<file path="config.mk">
export PLATFORM = ihp-sg13g2
export DESIGN_NAME = branch_predictor_flat
export DESIGN_NICKNAME = d
export VERILOG_FILES = /design/src/rtl/branch_predictor_if.sv /design/src/rtl/branch_predictor.sv /design/src/flat_wrapper.sv
export SDC_FILE = /design/constraint.sdc
export NUM_CORES = 2
export LEC_CHECK = 0
export ABC_CLOCK_PERIOD_IN_PS = 2100
export BUFFER_PORTS_ARGS = -buffer_cell sg13g2_buf_2
export CAP_MARGIN = 20
export CORE_MARGIN = 24
export CORE_UTILIZATION = 30
export CTS_BUF_LIST = sg13g2_buf_2 sg13g2_buf_4 sg13g2_buf_8
export CTS_CLUSTER_DIAMETER = 150
export DETAILED_ROUTE_END_ITERATION = 6
export GPL_TIMING_DRIVEN = 0
export HOLD_SLACK_MARGIN = 0.06
export PLACE_DENSITY_LB_ADDON = 0.25
export SLEW_MARGIN = 20
export SYNTH_ARGS = -nofsm -noshare
export SYNTH_HDL_FRONTEND = slang
export SYNTH_SLANG_ARGS = --single-unit
export TNS_END_PERCENT = 30
</file>
<file path="constraint.sdc">
create_clock -name clk -period 2.1 [get_ports clk]
set_input_delay 0.21 -clock clk [delete_from_list [all_inputs] [get_ports clk]]
set_output_delay 0.21 -clock clk [all_outputs]
set_load 0.03 [all_outputs]
</file>
<file path="src/rtl/branch_predictor_if.sv">
// branch_predictor_if: fetch lookup, IF/ID carry, resolution training and statistics signals.
interface branch_predictor_if #(parameter int XLEN = 32);
    logic [XLEN-1:0] pc_if;
    logic            pred_taken;
    logic [XLEN-1:0] pred_target;
    logic            fdwrite;
    logic            ifflush;
    logic            pred_taken_id;
    logic [XLEN-1:0] pred_target_id;
    logic            upd_en;
    logic [XLEN-1:0] upd_pc;
    logic            upd_taken;
    logic [XLEN-1:0] upd_target;
    logic            upd_pred;
    logic [31:0]     stat_branches;
    logic [31:0]     stat_mispred;
    modport master (
        output pc_if, fdwrite, ifflush, upd_en, upd_pc, upd_taken, upd_target, upd_pred,
        input  pred_taken, pred_target, pred_taken_id, pred_target_id, stat_branches, stat_mispred
    );
    modport slave (
        input  pc_if, fdwrite, ifflush, upd_en, upd_pc, upd_taken, upd_target, upd_pred,
        output pred_taken, pred_target, pred_taken_id, pred_target_id, stat_branches, stat_mispred
    );
endinterface

</file>
<file path="src/rtl/branch_predictor.sv">
// branch_predictor: BTB with 2-bit saturating direction counters and IF/ID prediction carry.
// Define BP_STATS_EN to build the resolved-branch and misprediction counters.
module branch_predictor #(
    parameter int IDX_W = 6,
    parameter int TAG_W = 8,
    parameter int XLEN  = 32
) (
    input logic clk,
    input logic rst_n,
    branch_predictor_if.slave bp
);
    localparam int DEPTH = 1 << IDX_W;
    logic             valid  [DEPTH];
    logic [TAG_W-1:0] tag    [DEPTH];
    logic [XLEN-1:0]  target [DEPTH];
    logic [1:0]       ctr    [DEPTH];
    logic [IDX_W-1:0] li, ui;
    logic [TAG_W-1:0] lt, ut;
    logic             uhit, unused;
    assign li = bp.pc_if[IDX_W+1:2];
    assign lt = bp.pc_if[IDX_W+TAG_W+1:IDX_W+2];
    assign ui = bp.upd_pc[IDX_W+1:2];
    assign ut = bp.upd_pc[IDX_W+TAG_W+1:IDX_W+2];
    assign uhit = valid[ui] && tag[ui] == ut;
    assign unused = ^{bp.pc_if[1:0], bp.pc_if[XLEN-1:IDX_W+TAG_W+2],
                      bp.upd_pc[1:0], bp.upd_pc[XLEN-1:IDX_W+TAG_W+2], bp.upd_pred};
    // Lookup reads the registered table only, so a same-cycle update is seen next cycle.
    assign bp.pred_taken  = valid[li] && tag[li] == lt && ctr[li][1];
    assign bp.pred_target = bp.pred_taken ? target[li] : '0;
    always_ff @(posedge clk or negedge rst_n) begin
        if (!rst_n) begin
            bp.pred_taken_id  <= 1'b0;
            bp.pred_target_id <= '0;
        end else if (bp.ifflush) begin
            bp.pred_taken_id  <= 1'b0;
            bp.pred_target_id <= '0;
        end else if (bp.fdwrite) begin
            bp.pred_taken_id  <= bp.pred_taken;
            bp.pred_target_id <= bp.pred_target;
        end
    end
    always_ff @(posedge clk or negedge rst_n) begin
        if (!rst_n) begin
            for (int i = 0; i < DEPTH; i++) begin
                valid[i]  <= 1'b0;
                tag[i]    <= '0;
                target[i] <= '0;
                ctr[i]    <= 2'b01;
            end
        end else if (bp.upd_en) begin
            if (uhit) begin
                ctr[ui] <= bp.upd_taken ? (ctr[ui] == 2'b11 ? 2'b11 : ctr[ui] + 2'd1)
                                        : (ctr[ui] == 2'b00 ? 2'b00 : ctr[ui] - 2'd1);
                if (bp.upd_taken)
                    target[ui] <= bp.upd_target;
            end else if (bp.upd_taken) begin
                valid[ui]  <= 1'b1;
                tag[ui]    <= ut;
                target[ui] <= bp.upd_target;
                ctr[ui]    <= 2'b10;
            end
        end
    end
`ifdef BP_STATS_EN
    logic [31:0] nb, nm;
    always_ff @(posedge clk or negedge rst_n) begin
        if (!rst_n) begin
            nb <= '0;
            nm <= '0;
        end else if (bp.upd_en) begin
            nb <= nb + {31'd0, nb != '1};
            nm <= nm + {31'd0, bp.upd_taken != bp.upd_pred && nm != '1};
        end
    end
    assign bp.stat_branches = nb;
    assign bp.stat_mispred  = nm;
`else
    assign bp.stat_branches = '0;
    assign bp.stat_mispred  = '0;
`endif
endmodule

</file>
<file path="src/flat_wrapper.sv">
// flat-port wrapper written by rule: the top's interface ports become plain ports
module branch_predictor_flat 
#(
    parameter int IDX_W = 6,
    parameter int TAG_W = 8,
    parameter int XLEN  = 32
)
  (clk, rst_n, bp_pc_if, bp_fdwrite, bp_ifflush, bp_upd_en, bp_upd_pc, bp_upd_taken, bp_upd_target, bp_upd_pred, bp_pred_taken, bp_pred_target, bp_pred_taken_id, bp_pred_target_id, bp_stat_branches, bp_stat_mispred);
  branch_predictor_if #(.XLEN(XLEN)) bp_i ();
  input logic clk;
  input logic rst_n;
  input wire logic [$bits(bp_i.pc_if)-1:0] bp_pc_if;
  input wire logic [$bits(bp_i.fdwrite)-1:0] bp_fdwrite;
  input wire logic [$bits(bp_i.ifflush)-1:0] bp_ifflush;
  input wire logic [$bits(bp_i.upd_en)-1:0] bp_upd_en;
  input wire logic [$bits(bp_i.upd_pc)-1:0] bp_upd_pc;
  input wire logic [$bits(bp_i.upd_taken)-1:0] bp_upd_taken;
  input wire logic [$bits(bp_i.upd_target)-1:0] bp_upd_target;
  input wire logic [$bits(bp_i.upd_pred)-1:0] bp_upd_pred;
  output wire logic [$bits(bp_i.pred_taken)-1:0] bp_pred_taken;
  output wire logic [$bits(bp_i.pred_target)-1:0] bp_pred_target;
  output wire logic [$bits(bp_i.pred_taken_id)-1:0] bp_pred_taken_id;
  output wire logic [$bits(bp_i.pred_target_id)-1:0] bp_pred_target_id;
  output wire logic [$bits(bp_i.stat_branches)-1:0] bp_stat_branches;
  output wire logic [$bits(bp_i.stat_mispred)-1:0] bp_stat_mispred;
  assign bp_i.pc_if = bp_pc_if;
  assign bp_i.fdwrite = bp_fdwrite;
  assign bp_i.ifflush = bp_ifflush;
  assign bp_i.upd_en = bp_upd_en;
  assign bp_i.upd_pc = bp_upd_pc;
  assign bp_i.upd_taken = bp_upd_taken;
  assign bp_i.upd_target = bp_upd_target;
  assign bp_i.upd_pred = bp_upd_pred;
  assign bp_pred_taken = bp_i.pred_taken;
  assign bp_pred_target = bp_i.pred_target;
  assign bp_pred_taken_id = bp_i.pred_taken_id;
  assign bp_pred_target_id = bp_i.pred_target_id;
  assign bp_stat_branches = bp_i.stat_branches;
  assign bp_stat_mispred = bp_i.stat_mispred;
  branch_predictor #(.IDX_W(IDX_W), .TAG_W(TAG_W), .XLEN(XLEN)) u_core (.clk(clk), .rst_n(rst_n), .bp(bp_i));
endmodule
</file>
# [Word-level counts from Yosys, hierarchy flattened]
# Cells that the tools add are included.
[classes] add_sub_neg=2 order_cmp=3 eq_ne=3 muxes=42 bitwise_logic=7 reduce_logical=10
[op_table] operator="2048-bit bitwise mux" count=1
[op_table] operator="512-bit bitwise mux" count=1
[op_table] operator="128-bit two-way mux" count=2
[op_table] operator="32-bit binary-select mux with 6-bit select" count=1
[op_table] operator="32-bit demux with 6-bit select" count=1
[op_table] operator="32-bit two-way mux" count=6
[op_table] operator="128-bit bitwise mux" count=1
[op_table] operator="64-bit bitwise OR" count=2
[op_table] operator="8-bit binary-select mux with 6-bit select" count=2
[op_table] operator="64-bit AND" count=1
[op_table] operator="64-bit inverter" count=1
[op_table] operator="8-bit demux with 6-bit select" count=1
[op_table] operator="8-bit two-way mux" count=5
[op_table] operator="2-bit binary-select mux with 6-bit select" count=2
[op_table] operator="8-bit equality test" count=2
[op_table] operator="2-bit two-way mux" count=8
[op_table] operator="7-bit >= comparator, second input constant" count=2
[op_table] operator="6-bit inverter with 7-bit output" count=2
[op_table] operator="1-bit binary-select mux with 6-bit select" count=2
[op_table] operator="2-bit demux with 6-bit select" count=1
[op_table] operator="7-bit by 1-bit less-than comparator with 1-bit output, second input constant" count=1
[op_table] operator="1-bit two-way mux" count=7
[op_table] operator="1-bit demux with 6-bit select" count=1
[op_table] operator="1-bit logical AND" count=4
[op_table] operator="other kinds (8)" count=10
[word_totals] regBits=2785 out_inout_bits=130 elab_cells=325

# [Depth between registers and ports, before layout]
[logic_depth] ltp_word=10 ltp_mapped=19 depth_no_buf=10

# [Worst setup path after synthesis]
# OpenSTA, ideal clock, no wires.
[synth_path] path_type="input port to output port" from="in bp_pc_if[4]" to="out bp_pred_target[10]" arrival_time_ps=2055 setup_slack_ps=-165 stages=12 path_cell_list="buf_2 > buf_4 > buf_2 > mux4_1 > mux4_1 > mux4_1 > xnor2_1 > nand4_1 > or3_1 > buf_1 > buf_2 > nor2b_1"
[synth_via] elab_chain_cells=8
[synth_rtl] item="start: declaration" line="flat_wrapper.sv:12" text="input wire logic [$bits(bp_i.pc_if)-1:0] bp_pc_if;"
[synth_rtl] item="6-bit inverter with 7-bit output (not written as such) (*)" line="branch_predictor.sv:28, branch_predictor.sv:29"
[synth_rtl] item="8-bit binary-select mux with 6-bit select" line="branch_predictor.sv:28" text="assign bp.pred_taken = valid[li] && tag[li] == lt && ctr[li][1];"
[synth_rtl] item="8-bit two-way mux (not written as such) (2 in a row)" line="branch_predictor.sv:28"
[synth_rtl] item="8-bit equality test" line="branch_predictor.sv:28"
[synth_rtl] item="1-bit logical AND (2 in a row)" line="branch_predictor.sv:28"
[synth_rtl] item="32-bit two-way mux (*)" line="branch_predictor.sv:29" text="assign bp.pred_target = bp.pred_taken ? target[li] : '0;"
[synth_rtl] item="end: declaration" line="flat_wrapper.sv:21" text="output wire logic [$bits(bp_i.pred_target)-1:0] bp_pred_target;"
# Every way passes the cells marked *; elsewhere a longest branch is shown, timed or not. The select of a mux whose other input is x is not followed.

# [Worst setup path after layout]
[layout_path] from="in bp_pc_if[2]" to="out bp_pred_target[31]"
# Same word-level chain as after synthesis.

==> impl_metrics.csv <==
group,metric,value,unit
yosys,ys_warn_count,1,
yosys,netlist.area_leader.share,0.559,
cells_and_area,layout-drive-gt1-share,0.146,
global_routing,overflow,0,
global_routing,grt_max_degree,17,
critical_path,crit_path_top_delay_cell,"mux4_1",
yosys,synth_largest_area_cell,"dfrbpq_1",
global_routing,grt_first_pass_wirelength,1190,mm
timing,setup_viol,2875,
pwr,powerDensity,434,nW/um^2
cts,clk_latency,0.63,ns
timing,setup_ws,-1.22,ns
pwr,comb_power_share,0.101,
critical_path,path_cells,"buf_8, buf_4, buf_4, buf_2, buf_8, buf_4, buf_4, mux4_1, mux4_1, xnor2_1, nand3_1, or3_1, buf_16, buf_2, nor2b_2, buf_8",
place,port_buffers,75,
yosys,syn_inst,9038,
yosys,synth_area_leaders,"dfrbpq_1 56%, mux2_1 20%, mux4_1 14%",
cells_and_area,area_growth,14.5,%
critical_path,crit_buf_inv,10,
cts,cts.htree.levels,6,
critical_path,startpoint_type,"input port",
critical_path,cpMostUsedCell,"buf_4",
timing,hold_viol,0,
critical_path,critPathTopFamily,"buffers and inverters",
yosys,synthFlopType,"dfrbpq_1",
critical_path,cp.depth,16,
die,start_util,0.302,
place,hpwl,738,mm
timing,layout_min_cycle_time,3.32,ns
timing,timing.slew.headroom,0.625,
yosys,synth_mux_area_frac,0.338,
yosys,ys_ff_latch,2785,
timing,tns,-1779.54,ns
global_routing,grt_pass1_vias,95900,
hold_path,min_path_type,"in2reg",
pwr,cellLeakagePower,35200,nW
pwr,power,0.121,W
pwr,p_clk_frac,0.253,
critical_path,cp.required,1.89,ns
cts,ctsRootBufferMaster,"buf_8",
critical_path,setup.worst_path.end_class,"primary output",
yosys,syn_area_per_cell,27.0,um^2
place,post-place-cells,10600,
drt,ant_nets,0,
hold_path,whs_path_depth,3,
pwr,p_sw,0.0227,W
timing,finalCritPeriodShare,1.58,
yosys,synth_cell_types,34,
drt,drc,0,
drt,dr.pass1.iters,5,
die,n_tap_cell,0,
cts,clkTransAtPathRegs,0.03,ns
pwr,internal_power,0.0985,W
critical_path,critPathKind,"in2out",
timing,fin_skew,0.0416,ns
yosys,synth_comb_area_leader,"multiplexers",
timing,worst_pin_slew,0.939,ns
die,core,808000,um^2
global_routing,grtUsageTotal,0.129,
run,drv_cap,0,
pwr,netSwitchingFraction,0.187,
critical_path,max_stage_delay,0.39,ns
timing,hold_ws,0.161,ns
yosys,synth_simple_gate_area_frac,0.0253,
pwr,pwr-share-seq,0.646,
yosys,synth_common_cells,"2785 x dfrbpq_1, 2721 x mux2_1, 870 x mux4_1, 667 x buf_1, 240 x a22oi_1",
yosys,synthMostInstantiatedCell,"dfrbpq_1",
yosys,synth_compound_area_frac,0.0278,
die,die_area,903000,um^2
drt,detailroute.via_count,96600,
die,fp-row-count,237,
drt,totalWireLength,941,mm
die,pin_count,233,
critical_path,arrival,3.11,ns
critical_path,r2r_cells,15,
run_status,status,"finished with violations",
run_status,violations,"max-fanout violations, negative setup slack",
cells_and_area,nets,11300,
cts,cts_buffers,418,
drt,first_iter_violations,9684,
drt,wl_per_cell,83.4,um
yosys,synth_xor_area_frac,0.000535,
critical_path,cp_max_fo,8,
die,fp.dieH,950,um
drt,viasPerCell,8.56,
cells_and_area,instances_no_fill,11300,
yosys,syn-cell-area,244000,um^2
global_routing,antenna_found_initial,34,
pwr,vdd_drop_max,10.3,mV
cts,clock_path_buffers,4,
cells_and_area,post-route-util,0.346,
timing,drv_fanout,8,
yosys,ys_seq_area_frac,0.559,
timing,rsz0062_at_grt,"true",
cts,clock_sinks,2785,
place,gp_routability_congestion,0.522,
timing,drv_slew,0,
timing,fmax,301,MHz
die,die_w,950,um
cts,tritoncts,"built",
## power by group through the flow
stage               clock network, W  registers [W]  logic [W]
finish                        0.0307         0.0783     0.0122
global route                  0.0319         0.0785     0.0127
CTS                           0.0300         0.0782     0.0120
detailed placement                 0         0.0790     0.0115
global placement                   0         0.0836     0.0100
floorplan                          0         0.0784    0.00663
## state kept, by name, indices dropped and copies added, names as in the netlist
name,count
u_core.bp.pred_taken_id,1
u_core.valid,64
u_core.bp.pred_target_id,32
u_core.ctr,128
u_core.target,2048
u_core.tag,512
## cells in the final DEF (no fill, tap or decap), types with 64 or more instances in the layout
cell type | synthesis | layout
dfrbpq_1 | 2785 | 2778
mux2_1 | 2721 | 2715
buf_1 | 667 | 1717
mux4_1 | 870 | 870
buf_8 | 60 | 817
buf_2 | 210 | 338
a22oi_1 | 240 | 240
buf_4 | 190 | 216
o21ai_1 | 208 | 208
nor2_1 | 172 | 170
buf_16 | 9 | 156
nand2b_1 | 150 | 150
nand2_1 | 168 | 130
inv_1 | 131 | 130
a21oi_1 | 113 | 96
nand3_1 | 82 | 82
a221oi_1 | 73 | 73
tielo | 1 | 64
## per-stage QoR
step           setup WS, ns  area, um^2
3_3_place_gp         -35.56      246000
4_1_cts               -1.26      274000
3_5_place_dp          -6.28      256000
5_1_grt               -1.36      279000
6_report              -1.22      280000
2_1_floorplan      -0.00716      245000
## cells by family (layout without fill, tap and decap cells)
family / Yosys count / in the layout
AOI/OAI and AO/OA: 650 / 650
and+or+nand+nor: 733 / 733
other: 1 / 91
xor gates and xnor gates: 9 / 9
muxes: 3591 / 3591
DFF: 2785 / 2785
buffers and inverters: 1269 / 3421
## worst paths after layout
check	startpoint	end	slack, ns
max in group asynchronous	rst_n	u_core.ctr[18]$_DFFE_PN1P_	-0.34
worst min register to register	u_core.ctr[2]$_DFFE_PN1P_	u_core.ctr[2]$_DFFE_PN1P_	0.29
worst min-delay path	bp_upd_target[11]	u_core.target[2027]$_DFFE_PN0P_	0.16
worst max register to register	u_core.tag[337]$_DFFE_PN0P_	u_core.tag[52]$_DFFE_PN0P_	-1.04
worst max-delay path	bp_pc_if[2]	bp_pred_target[31]	-1.22
min in group asynchronous	rst_n	u_core.target[1486]$_DFFE_PN0P_	0.94
## what timing repair did
action | in CTS | in global routing
hold buffers | 41 | 1
pin swaps | 74 | 18
endpoints found under the setup margin | 2867 | 2826
hold endpoints to repair | 146 | 2
resized for setup | 906 | 467
setup buffers | 85 | 92
## routing by layer
metal	wire length, um	global-route usage	part of all wire	vias to the layer above
Metal3	431000	0.215	0.46	5073
Metal4	75100	0.0231	0.080	444
Metal5	15400	0.00659	0.016	-
Metal1	-	-	-	41000
Metal2	419000	0.275	0.45	50000
## cell type report
cell class                 count  area (um^2)
fill                       48500       528000
sequential                  2785       136000
multi-input combinational   4983        96000
timing repair buffer        1701        21100
buffer                      1132        13900
clock buffer                 453        10700
inverter                     133          729
tie                           64          464
antenna                       27          147
clock inverter                 2         18.1
## tightest hold or removal path, stage by stage
cell and delay, ns:
buf_1 0.18, buf_1 0.20, mux2_1 0.14
No activity file was read; power rests on OpenSTA's default activity.
